## config.mk

```make
export PLATFORM = ihp-sg13g2
export DESIGN_NAME = user_event_queue
export DESIGN_NICKNAME = d
export VERILOG_FILES = /design/src/rtl/user_event_queue.sv
export SDC_FILE = /design/constraint.sdc
export NUM_CORES = 1
export LEC_CHECK = 0
export BUFFER_PORTS_ARGS = -buffer_cell sg13g2_buf_2
export CAP_MARGIN = 20
export CORE_AREA = 20 20 200 203
export DETAILED_ROUTE_END_ITERATION = 8
export DIE_AREA = 0 0 220 223
export GPL_TIMING_DRIVEN = 1
export PLACE_DENSITY = 0.81
export RECOVER_POWER = 25
export SLEW_MARGIN = 20
export SYNTH_ARGS = -nofsm -noshare
export SYNTH_HDL_FRONTEND = slang
export SYNTH_SLANG_ARGS = --single-unit
```

## constraint.sdc

```tcl
create_clock -name clk_i -period 9.7 [get_ports clk_i]
set_clock_uncertainty 0.15 [all_clocks]
set_input_delay 2.425 -clock clk_i [delete_from_list [all_inputs] [get_ports clk_i]]
set_output_delay 2.425 -clock clk_i [all_outputs]
set_load 0.03 [all_outputs]
```

## src/rtl/user_event_queue.sv

```systemverilog
// Button front end and event queue. It synchronizes and debounces five buttons, turns presses and auto-repeats into pending flags,
// and drains those flags by priority into a first-word-fall-through queue. Press to ready latency on an empty queue is DEBOUNCE_CYCLES+4.
module user_event_queue #(
  parameter int DEBOUNCE_CYCLES = 50000,
  parameter int REPEAT_START    = 12500000,
  parameter int REPEAT_PERIOD   = 2500000,
  parameter int FIFO_DEPTH      = 4
) (
  input  logic       clk_i,
  input  logic       rst_i,
  input  logic [4:0] btn_i,
  output logic [2:0] user_event_o,
  output logic       user_event_ready_o,
  input  logic       user_event_rd_req_i,
  output logic       overflow_o
);

  localparam logic [2:0] EV_LEFT     = 3'd1;
  localparam logic [2:0] EV_RIGHT    = 3'd2;
  localparam logic [2:0] EV_DOWN     = 3'd3;
  localparam logic [2:0] EV_ROTATE   = 3'd4;
  localparam logic [2:0] EV_NEW_GAME = 3'd5;

  localparam int DB_W    = $clog2(DEBOUNCE_CYCLES + 1);
  localparam int RPT_MAX = (REPEAT_START > REPEAT_PERIOD) ? REPEAT_START : REPEAT_PERIOD;
  localparam int RPT_W   = $clog2(RPT_MAX + 1);
  localparam int PTR_W   = $clog2(FIFO_DEPTH);
  localparam int CNT_W   = PTR_W + 1;

  localparam logic [DB_W-1:0]  DB_LAST = DB_W'(DEBOUNCE_CYCLES - 1);
  localparam logic [RPT_W-1:0] RS_LAST = RPT_W'(REPEAT_START);
  localparam logic [RPT_W-1:0] RP_LAST = RPT_W'(REPEAT_PERIOD);
  localparam logic [CNT_W-1:0] FULL_CNT = CNT_W'(FIFO_DEPTH);

  logic [4:0]       sync_p0, sync_p1;
  logic [4:0]       level_p2, level_d_p3, pending_p3;
  logic [DB_W-1:0]  db_cnt [5];
  logic [RPT_W-1:0] rep_cnt [3];
  logic [2:0]       rep_phase, rep_fire;
  logic [4:0]       press, sel_mask;
  logic             sel_vld;
  logic [2:0]       sel_code;
  logic [2:0]       mem [FIFO_DEPTH];
  logic [PTR_W-1:0] wr_ptr, rd_ptr;
  logic [CNT_W-1:0] count, count_nxt;
  logic             full, pop, push;

  // Stage p0/p1: two-flop synchronizer
  always_ff @(posedge clk_i or posedge rst_i) begin
    if (rst_i) begin
      sync_p0 <= '0;
      sync_p1 <= '0;
    end else begin
      sync_p0 <= btn_i;
      sync_p1 <= sync_p0;
    end
  end

  // Stage p2: debounced level, any disagreement gap restarts the count
  always_ff @(posedge clk_i or posedge rst_i) begin
    if (rst_i) begin
      level_p2   <= '0;
      level_d_p3 <= '0;
      for (int i = 0; i < 5; i++) db_cnt[i] <= '0;
    end else begin
      level_d_p3 <= level_p2;
      for (int i = 0; i < 5; i++) begin
        if (sync_p1[i] == level_p2[i]) begin
          db_cnt[i] <= '0;
        end else if (db_cnt[i] == DB_LAST) begin
          db_cnt[i]   <= '0;
          level_p2[i] <= sync_p1[i];
        end else begin
          db_cnt[i] <= db_cnt[i] + 1'b1;
        end
      end
    end
  end

  // Auto-repeat for left/right/down: first shot after REPEAT_START, then each REPEAT_PERIOD
  always_comb begin
    rep_fire = '0;
    for (int i = 0; i < 3; i++)
      rep_fire[i] = level_p2[i] && (rep_phase[i] ? (rep_cnt[i] == RP_LAST) : (rep_cnt[i] == RS_LAST));
  end

  always_ff @(posedge clk_i or posedge rst_i) begin
    if (rst_i) begin
      rep_phase <= '0;
      for (int i = 0; i < 3; i++) rep_cnt[i] <= '0;
    end else begin
      for (int i = 0; i < 3; i++) begin
        if (!level_p2[i]) begin
          rep_cnt[i]   <= '0;
          rep_phase[i] <= 1'b0;
        end else if (rep_fire[i]) begin
          rep_cnt[i]   <= RPT_W'(1);
          rep_phase[i] <= 1'b1;
        end else begin
          rep_cnt[i] <= rep_cnt[i] + 1'b1;
        end
      end
    end
  end

  assign press = level_p2 & ~level_d_p3;

  // Stage p3: pending flags, one drained per cycle by fixed priority
  always_comb begin
    sel_vld  = 1'b1;
    sel_code = 3'd0;
    sel_mask = 5'b00000;
    if (pending_p3[4]) begin
      sel_code = EV_NEW_GAME; sel_mask = 5'b10000;
    end else if (pending_p3[3]) begin
      sel_code = EV_ROTATE;   sel_mask = 5'b01000;
    end else if (pending_p3[2]) begin
      sel_code = EV_DOWN;     sel_mask = 5'b00100;
    end else if (pending_p3[0]) begin
      sel_code = EV_LEFT;     sel_mask = 5'b00001;
    end else if (pending_p3[1]) begin
      sel_code = EV_RIGHT;    sel_mask = 5'b00010;
    end else begin
      sel_vld = 1'b0;
    end
  end

  always_ff @(posedge clk_i or posedge rst_i) begin
    if (rst_i) pending_p3 <= '0;
    else       pending_p3 <= (pending_p3 & ~sel_mask) | press | {2'b00, rep_fire};
  end

  // Stage p4: FWFT queue; a pop frees the slot for a same-cycle write
  assign full = (count == FULL_CNT);
  assign pop  = user_event_rd_req_i & user_event_ready_o;
  assign push = sel_vld & (~full | pop);

  always_comb begin
    count_nxt = count;
    if (push && !pop)      count_nxt = count + 1'b1;
    else if (pop && !push) count_nxt = count - 1'b1;
  end

  always_ff @(posedge clk_i or posedge rst_i) begin
    if (rst_i) begin
      wr_ptr             <= '0;
      rd_ptr             <= '0;
      count              <= '0;
      user_event_ready_o <= 1'b0;
      overflow_o         <= 1'b0;
    end else begin
      if (push) wr_ptr <= wr_ptr + 1'b1;
      if (pop)  rd_ptr <= rd_ptr + 1'b1;
      count              <= count_nxt;
      user_event_ready_o <= (count_nxt != '0);
      overflow_o         <= sel_vld & full & ~pop;
    end
  end

  always_ff @(posedge clk_i) begin
    if (push) mem[wr_ptr] <= sel_code;
  end

  assign user_event_o = user_event_ready_o ? mem[rd_ptr] : 3'd0;

endmodule

```

# Yosys cells after proc, flatten, opt, wreduce, memory -nomap -nowiden
# Memories as Yosys holds them, arrays and structs flattened.
# Index checks and enable logic that the tools add are counted.
[totals]
ff_bits = 189
latchBits = 0
ram_bits = 12
romBits = 0
elab_cells = 134
memories = 1
[op_classes]
addsub = 12
mul = 0
n_div = 0
magnitude_cmp = 0
n_eq_ne = 20
shift = 0
n_mux = 45
n_bitwise = 18
n_reduce_logical = 13
[mem_list]
columns = ["memory", "depth", "width", "read_ports", "rd_ports_with_merged_regs", "wr", "line", "text"]
rows = [
  ["mem", 4, 3, 1, 0, 1, "43", "logic [2:0] mem [FIFO_DEPTH];"],
]
[op_table]
columns = ["operator", "count"]
rows = [
  ["2-to-1 mux 16 bit", 10],
  ["2-to-1 mux 24 bit", 6],
  ["adder 16 x 1 -> 16 bit, second input constant", 5],
  ["== test 16 bit, second input constant", 5],
  ["adder 24 x 1 -> 24 bit, second input constant", 3],
  ["== test 24 x 22 -> 1 bit, second input constant", 3],
  ["== test 24 bit, second input constant", 3],
  ["2-to-1 mux 3 bit", 6],
  ["2-to-1 mux 1 bit", 16],
  ["bitwise AND 5 bit", 2],
  ["2-to-1 mux 2 bit", 5],
  ["NOT 5 bit", 2],
  ["AND reduction 2 bit", 5],
  ["NOT 1 bit", 7],
  ["inequality test 2 x 1 -> 1 bit, second input constant", 3],
  ["== test 1 bit", 5],
  ["logical AND 1 bit", 5],
  ["2-to-1 mux 5 bit", 1],
  ["OR 5 x 3 -> 5 bit", 1],
  ["OR 5 bit", 1],
  ["adder 2 x 1 -> 2 bit, second input constant", 2],
  ["bitwise AND 1 bit", 4],
  ["2-to-1 mux 4 bit", 1],
  ["adder 3 x 1 -> 3 bit, second input constant", 1],
  ["5 further kinds", 6],
]

# Logic depth before layout (Yosys ltp)
# Gate-level depths: netlist (run 1).
[logic_depth]
ltp_word = 11
mapped_depth = 8
ltp_nobuf = 5

# Worst setup path after synthesis (run 1)
# No wires, ideal clock.
[synth_path]
path_kind = "input to register"
from = "in user_event_rd_req_i"
to = "mem mem[0][0]"
setup_ns = 0.122
arrival_time_ns = 3.189
slack_ns = 6.239
cell_stages = 6
path_cell_list = "and2_1 > buf_1 > nor3_1 > nor3_1 > nor2b_1 > mux2_1"
[synth_via]
elab_chain_len = 5
[synth_rtl]
columns = ["element", "line", "text"]
rows = [
  ["start: declaration", "14", "input logic user_event_rd_req_i,"],
  ["bitwise AND 1 bit", "135", "assign pop = user_event_rd_req_i & user_event_ready_o;"],
  ["OR 1 bit", "136", "assign push = sel_vld & (~full | pop);"],
  ["bitwise AND 1 bit", "136", ""],
  ["2-to-1 mux 1 bit", "161", "if (push) mem[wr_ptr] <= sel_code;"],
  ["2-to-1 mux 1 bit (not written as such)", "161", ""],
  ["end: declaration", "43", ""],
]
# Every way passes these cells.

==> results of run 1 <==
worst register-to-register path: stages (launching register included):
cell and delay, ns:
dfrbpq_1 0.25, nand4_1 0.29, nor4_1 0.29, buf_1 0.23, nand4_1 0.17, xor2_1 0.12
nor2_1 0.05
cell families after synthesis:
family                    share of synthesized area, %
and+or+nand+nor                                   22.4
AOI/OAI and AO/OA                                 1.67
xor gates and xnor gates                          12.6
other                                           0.0416
muxes                                             2.53
DFF                                               56.4
buffers and inverters                             4.26
flip-flops by register name, summed over array words and instances, names as in the netlist:
signal	cells
db_cnt	80
rep_cnt	72
mem	12
level_d_p3	5
level_p2	5
pending_p3	5
sync_p0	5
sync_p1	5
count	3
rep_phase	3
rd_ptr	2
wr_ptr	2
overflow_o	1
user_event_ready_o	1
layer usage:
layer / track usage (%) / vias to the layer above
Metal2: 16.5 / 2775
Metal1: - / 3381
Metal5: 0 / -
Metal4: 0.0459 / 0
Metal3: 9.79 / 62
synthesized netlist by cell type (all sizes together):
cell type / n
and3: 10
nand3: 37
nand2b: 9
a21oi: 9
xnor2: 73
nand3b: 1
buf: 52
or2: 5
nor2: 171
xor2: 79
nand2: 60
o21ai: 10
or3: 4
inv: 45
nand4: 52
mux4: 3
and4: 15
nor3: 23
a21o: 3
and2: 23
nor2b: 7
mux2: 18
a22oi: 7
dfrbpq: 201
or4: 3
tiehi: 1
nor4: 21
final cells by class:
class / count / share of cell area (%)
Timing Repair Buffer: 58 / 2.34
Clock buffer: 34 / 7.59
Multi-Input combinational cell: 643 / 36.1
Sequential cell: 201 / 52.1
Clock inverter: 1 / 0.0288
Tie cell: 12 / 0.461
Inverter: 45 / 1.30
placed cells by master, fill, tap and decap left out, types with 8 or more instances in the layout:
cell type,netlist,final
dfrbpq_1,201,201
nor2_1,171,171
xor2_1,79,79
xnor2_1,73,73
nand2_1,60,60
nand4_1,52,52
inv_1,45,46
buf_1,26,46
nand3_1,37,37
buf_16,0,29
and2_1,23,23
nor3_1,22,22
nor4_1,17,20
mux2_1,18,18
and4_1,15,15
buf_2,19,12
tiehi,1,12
and3_1,10,10
o21ai_1,10,10
nand2b_1,9,9
a21oi_1,8,8
power breakdown:
part           switching (mW)  internal [mW]
registers              0.0154           1.15
logic                  0.0282         0.0301
clock network           0.230          0.469
how the worst max path moves through the flow:
stage / startpoint / to / cells after the start
after global placement: rst_i / rep_cnt[20] / 8
after global routing: rst_i / rep_cnt[8] / 8
after floorplan: rst_i / count[0] / 1
after CTS: rst_i / rep_cnt[20] / 8
final: rst_i / rep_cnt[8] / 8
after detailed placement: rst_i / rep_cnt[20] / 8
==> flow_summary.ini, run 1 <==
[timing]
setup_tns_ns = 0
max-slew-margin-rel_pct = 79.4
finalSetupViolCount = 0
slew_violations = 0
timing_worst_slew_pin_value_ns = 0.517
layout_setup_ws_ns = 5.78
drv_fanout = 0
hold_viol_final = 0
fmax_mhz = 255
fin_crit_ns = 3.92
period_share_pct = 40.4
holdWs_ns = 0.0407
rsz0062_at_grt = no

[drt]
drc_errors = 0
drtIter0Drc = 263
wl_metal3_mm = 9.71
finalWirelength_mm = 22.7
routed.top_layer = Metal4
wl_metal2_mm = 12.6
wl_per_cell_um = 22.8
wl_metal4_um = 345
via_count = 6218
viasPerCell = 6.26
dr.pass1.iters = 4
drtAntennaViolNets = 0

[setup_path]
reg2reg_from = rep_cnt[48]
r2r_cells = 6
reg2reg_slack_ns = 8.02
cp_num_buf_inv = 8
path_cells = buf_2 > inv_1 > buf_1 > buf_1 > buf_1 > buf_1 > buf_1 > buf_1
worstPathRequired_ns = 9.67
critPathCaptureType = async pin
cp_data_arrival_time_ns = 3.88
crit_path_max_incr_delay_ns = 0.24
critPathMaxFanout = 8
startpoint_type = input port
worst_path_most_repeated_cell = buf_1
critPathTopFamily = buffers and inverters
critPathKind = in -> async
crit_path_top_delay_cell = buf_1
r2r-end = rep_cnt[69]

[floorplanning]
well_tap_count = 0
die_h_um = 223
rows = 47
start_util_pct = 54.7
fp.coreArea_um2 = 31900
io_pins = 13
die_x_um = 220
dieArea_um2 = 49100

[synth]
avgSynthCellArea_um2 = 18.5
seq_area_frac_synth_pct = 56.4
yosysTopAreaCell = dfrbpq_1
synth.top_cell.area_share_pct = 56.4
syn_inst = 942
synth_area_um2 = 17500
synth_seq_cells = 201
ys_warn_count = 1
ys_types = 33
synth.area.top_cells = dfrbpq_1 (56%), nor2_1 (7.1%), xor2_1 (6.6%)

[clocking]
cts.hold.buffers_added = 0
cts_repair_resize_count = 0
cts_buffers = 31
postCtsSetupRepairBufs = 0
cts_sinks = 201
cts_tree = built
clk_latency_ns = 0.30
h-tree-depth = 2
clkTransAtPathRegs_ns = 0.03
clock-root-buffer = buf_8
cts_buffer_depth = 3

[finish]
fin_util_pct = 59.2
stdcell_count = 994
area.sequential_um2 = 9850
nFillCells = 1565
drive_above_1_share_pct = 4.93
multi_input_area_um2 = 6820
final_nets = 1000
diodes = 0
syn_to_final_growth_pct = 8.19
design_area_um2 = 18900

[grt]
grt_pass1_wl_mm = 38.7
grt_overflow = 0
first_global_vias = 6446
grt_max_degree = 9
antenna_found_initial = 0
track_usage_pct = 6.38

[place]
place_inst = 959
place.gp.congestion = 0.477
place_area_um2 = 17500
port_buffers = 12
dp_hpwl_mm = 16.1
pre_cts_ws_ns = 5.47

[hold_path]
hold_depth = 0
min-delay-start = sync_p0[2]
hold_path_end = sync_p1[2]
hp-class = reg -> reg

[pwr]
p_leak_nw = 924
powerDensity_nw_per_um2 = 102
vdd_drop_max_mv = 0.720
total_power_mw = 1.92

[run_status]
status = completed

[job]
max_cap_violations = 0
(Power assumes the default switching activity.)
==> inputs of run 2 (changes only) <==
Settings changed: PLACE_DENSITY 0.81 to 0.84.
Clock period 9.7 ns to 3.3 ns, I/O delays scaled along.
==> flow_summary.ini, run 2 (same netlist as run 1, synthesis figures left out) <==
[setup_path]
crit_path_top_delay_cell = dfrbpq_1
cp_data_arrival_time_ns = 1.06
critPathCaptureType = output pin
cp_num_buf_inv = 1
startpoint_type = flip-flop
worstPathRequired_ns = 2.32
critPathMaxFanout = 5
critPathKind = reg -> out
critPathTopFamily = flip-flops
reg2reg_slack_ns = 1.45
crit_path_max_incr_delay_ns = 0.30
path_cells = mux4_1 > and2_1 > buf_2

[place]
port_buffers = 12
place.gp.congestion = 0.469
dp_hpwl_mm = 16.2

[grt]
grt_max_degree = 9
antenna_found_initial = 0
track_usage_pct = 6.34
use_metal4_pct = 0.229
grt_pass1_wl_mm = 38.6
first_global_vias = 6604
gr-usage-metal3_pct = 9.61
metal2_usage_pct = 16.3
grt_overflow = 0
busiest_layer = Metal2

[drt]
drtAntennaViolNets = 0
drc_errors = 0
dr.pass1.iters = 4
drtIter0Drc = 292
finalWirelength_mm = 22.7
wl_per_cell_um = 22.8
via_count = 6237
viasPerCell = 6.27

[hold_path]
hp-class = reg -> reg

[timing]
fin_crit_ns = 2.04
timing_worst_slew_pin_value_ns = 0.455
max-slew-margin-rel_pct = 81.9
slew_violations = 0
rsz0062_at_grt = no
finalSetupViolCount = 0
setup_tns_ns = 0
period_share_pct = 61.8
holdWs_ns = 0.0427
hold_viol_final = 0
fmax_mhz = 490
drv_fanout = 0

[floorplanning]
rows = 47
die_x_um = 220
fp.coreArea_um2 = 31900
die_h_um = 223
well_tap_count = 0
io_pins = 13
dieArea_um2 = 49100
start_util_pct = 54.7

[finish]
top_register = db_cnt
reg_top3 = db_cnt x80, rep_cnt x72, mem x12
final_cell_mix = dfrbpq_1 (201), nor2_1 (171), xor2_1 (79)
largest_reg_flops = 80
final_nets = 1001
mostFrequentLayoutCell = dfrbpq_1
fin_util_pct = 59.3
syn_to_final_growth_pct = 8.41
drive_above_1_share_pct = 5.13
nFillCells = 1541
diodes = 0

[job]
max_cap_violations = 0

[clocking]
cts.hold.buffers_added = 0
cts_repair_resize_count = 0
clock-root-buffer = buf_8
h-tree-depth = 2
postCtsSetupRepairBufs = 0
cts_sinks = 201
cts_buffer_depth = 3
clk_latency_ns = 0.29
cts_buffers = 31
clkTransAtPathRegs_ns = 0.03
cts_tree = built

[pwr]
vdd_drop_max_mv = 3.15
p_leak_nw = 927
powerDensity_nw_per_um2 = 298

[run_status]
status = completed
-- run 2: layout make-up --
cell class                 instances  area (um2)  share of cell area (%)
sequential                       201        9850                    52.0
timing repair buffer              59         448                    2.37
inverter                          45         245                    1.29
multi-input combinational        643        6860                    36.2
clock inverter                     1        5.44                  0.0288
clock buffer                      34        1430                    7.58
tie                               12        87.1                   0.460
-- run 2: metrics by stage --
stage	setup slack [ns]	total power [mW]	std cells	cell area, um2
floorplan	0.487	3.58	953	17500
finish	1.26	5.64	995	18900
detailed placement	1.31	3.61	960	17500
global placement	1.32	3.60	960	17500
CTS	1.23	5.66	995	18900
global route	1.18	5.77	995	18900
-- run 2: report_power, final --
group | internal [mW] | switching [mW]
Clock | 1.38 | 0.674
Sequential | 3.37 | 0.0455
Combinational | 0.0887 | 0.0828
Total | 4.83 | 0.802
-- run 2: worst paths after layout --
path	start	to	depth (start not counted)
hold / removal	sync_p0[0]	sync_p1[0]	0
hold reg to reg	sync_p0[0]	sync_p1[0]	0
setup reg to reg	rep_cnt[51]	rep_cnt[69]	6
setup / recovery	rd_ptr[0]	user_event_o[1]	3
max in group asynchronous	rst_i	db_cnt[39]	5
min in group asynchronous	rst_i	db_cnt[43]	2
-- run 2: per-layer routing --
metal / share of wire (%) / vias up / routed length [um]
Metal5: 0.018 / - / 4
Metal3: 42 / 78 / 9500
Metal4: 2.0 / 2 / 455
Metal1: - / 3375 / -
Metal2: 56 / 2782 / 12700
-- run 2: worst register-to-register path, delay by kind of cell, from the launching register on --
family | cells | stage delay [ns]
xor gates and xnor gates | 1 | 0.13
DFF | 1 | 0.22
and+or+nand+nor | 4 | 1.00
buffers and inverters | 1 | 0.23
==> inputs of run 3 (changes only) <==
Settings changed: PLACE_DENSITY 0.84 to 0.81.
Clock period 3.3 ns to 1.9 ns, I/O delays scaled along.
==> flow_summary.ini, run 3 (same netlist as run 1, synthesis figures left out) <==
[finish]
drive_above_1_share_pct = 5.49
final_nets = 1008
design_area_um2 = 19000
top_register = db_cnt
final_cell_mix = dfrbpq_1 (201), nor2_1 (171), xor2_1 (79)
reg_top3 = db_cnt x80, rep_cnt x72, mem x12
diodes = 0
largest_reg_flops = 80
syn_to_final_growth_pct = 8.74
mostFrequentLayoutCell = dfrbpq_1

[hold_path]
min-delay-start = sync_p0[1]
hold_depth = 0
hp-class = reg -> reg
hold_path_end = sync_p1[1]

[drt]
wl_per_cell_um = 22.2
drtIter0Drc = 262
drtAntennaViolNets = 0
via_count = 6270
finalWirelength_mm = 22.3
dr.pass1.iters = 4
viasPerCell = 6.26
drc_errors = 0

[floorplanning]
start_util_pct = 54.7
rows = 47
dieArea_um2 = 49100
well_tap_count = 0
die_h_um = 223
fp.coreArea_um2 = 31900
io_pins = 13
die_x_um = 220

[clocking]
postCtsSetupRepairBufs = 0
cts_sinks = 201
cts.hold.buffers_added = 0
cts_buffers = 31
h-tree-depth = 2
cts_tree = built
cts_buffer_depth = 3
cts_repair_resize_count = 0
clk_latency_ns = 0.29
clock-root-buffer = buf_8
clkTransAtPathRegs_ns = 0.03

[grt]
grt_max_degree = 9
grt_overflow = 0
track_usage_pct = 6.17
grt_pass1_wl_mm = 37.5
antenna_found_initial = 0
first_global_vias = 6376

[setup_path]
reg2reg_slack_ns = 0.28
critPathCaptureType = output pin
r2r-end = rep_cnt[60]
critPathMaxFanout = 5
cp_data_arrival_time_ns = 1.05
startpoint_type = flip-flop
crit_path_start = rd_ptr[0]
critPathKind = reg -> out
worstPathRequired_ns = 1.27
r2r_cells = 6
reg2reg_from = rep_cnt[48]

[timing]
setup_tns_ns = 0
fin_crit_ns = 1.68
drv_fanout = 0
fmax_mhz = 597
finalSetupViolCount = 0
period_share_pct = 88.2
max-slew-margin-rel_pct = 82.7
rsz0062_at_grt = no
slew_violations = 0
hold_viol_final = 0
timing_worst_slew_pin_value_ns = 0.433

[place]
dp_hpwl_mm = 15.8
port_buffers = 12
place.gp.congestion = 0.474
place_area_um2 = 17600

[pwr]
vdd_drop_max_mv = 7.27
powerDensity_nw_per_um2 = 516
p_leak_nw = 921

[run_status]
status = completed

[job]
max_cap_violations = 0
## run 3: critical path: stages, from the launching register on
cell and delay, ns:
dfrbpq_1 0.29, mux4_1 0.28, and2_1 0.08, buf_2 0.10
## run 3: area by class of cell
type / count / area (um2)
clock buffer: 34 / 1430
multi-input combinational: 643 / 6860
timing repair buffer: 66 / 506
sequential: 201 / 9850
tie: 12 / 87.1
fill: 1553 / 12900
clock inverter: 1 / 5.44
inverter: 45 / 245
## run 3: layer usage
layer | vias up | routed length (um) | global-route usage [%]
Metal1 | 3389 | - | -
Metal2 | 2779 | 12300 | 15.7
Metal3 | 102 | 9570 | 9.67
Metal4 | 0 | 463 | 0.0367
Metal5 | - | 0 | 0
## run 3: metrics by stage
| step | hold slack, ns | worst slack [ns] | utilization, % | cells | power [mW] |
|---|---|---|---|---|---|
| floorplan | 0.0336 | 0.239 | - | 953 | 6.21 |
| global placement | 0.0351 | 0.295 | 55.2 | 967 | 6.27 |
| detailed placement | 0.0342 | 0.296 | 55.2 | 967 | 6.28 |
| CTS | 0.0415 | 0.201 | 59.7 | 1002 | 9.85 |
| global route | 0.0430 | 0.150 | 59.5 | 1002 | 10.0 |
| finish | 0.0412 | 0.224 | 59.5 | 1002 | 9.79 |
## run 3: power breakdown
| group | switching (mW) | internal, mW |
|---|---|---|
| Clock | 1.16 | 2.40 |
| Combinational | 0.146 | 0.156 |
| Sequential | 0.0752 | 5.85 |
| Total | 1.39 | 8.40 |
## run 3: how the worst max path moves through the flow
stage | endpoint | slack (ns) | cells past startpoint
global route | user_event_o[2] | 0.15 | 3
global placement | mem[0][2] | 0.30 | 6
floorplan | count[0] | 0.24 | 1
detailed placement | mem[0][2] | 0.30 | 6
CTS | user_event_o[0] | 0.20 | 3
finish | user_event_o[0] | 0.22 | 3
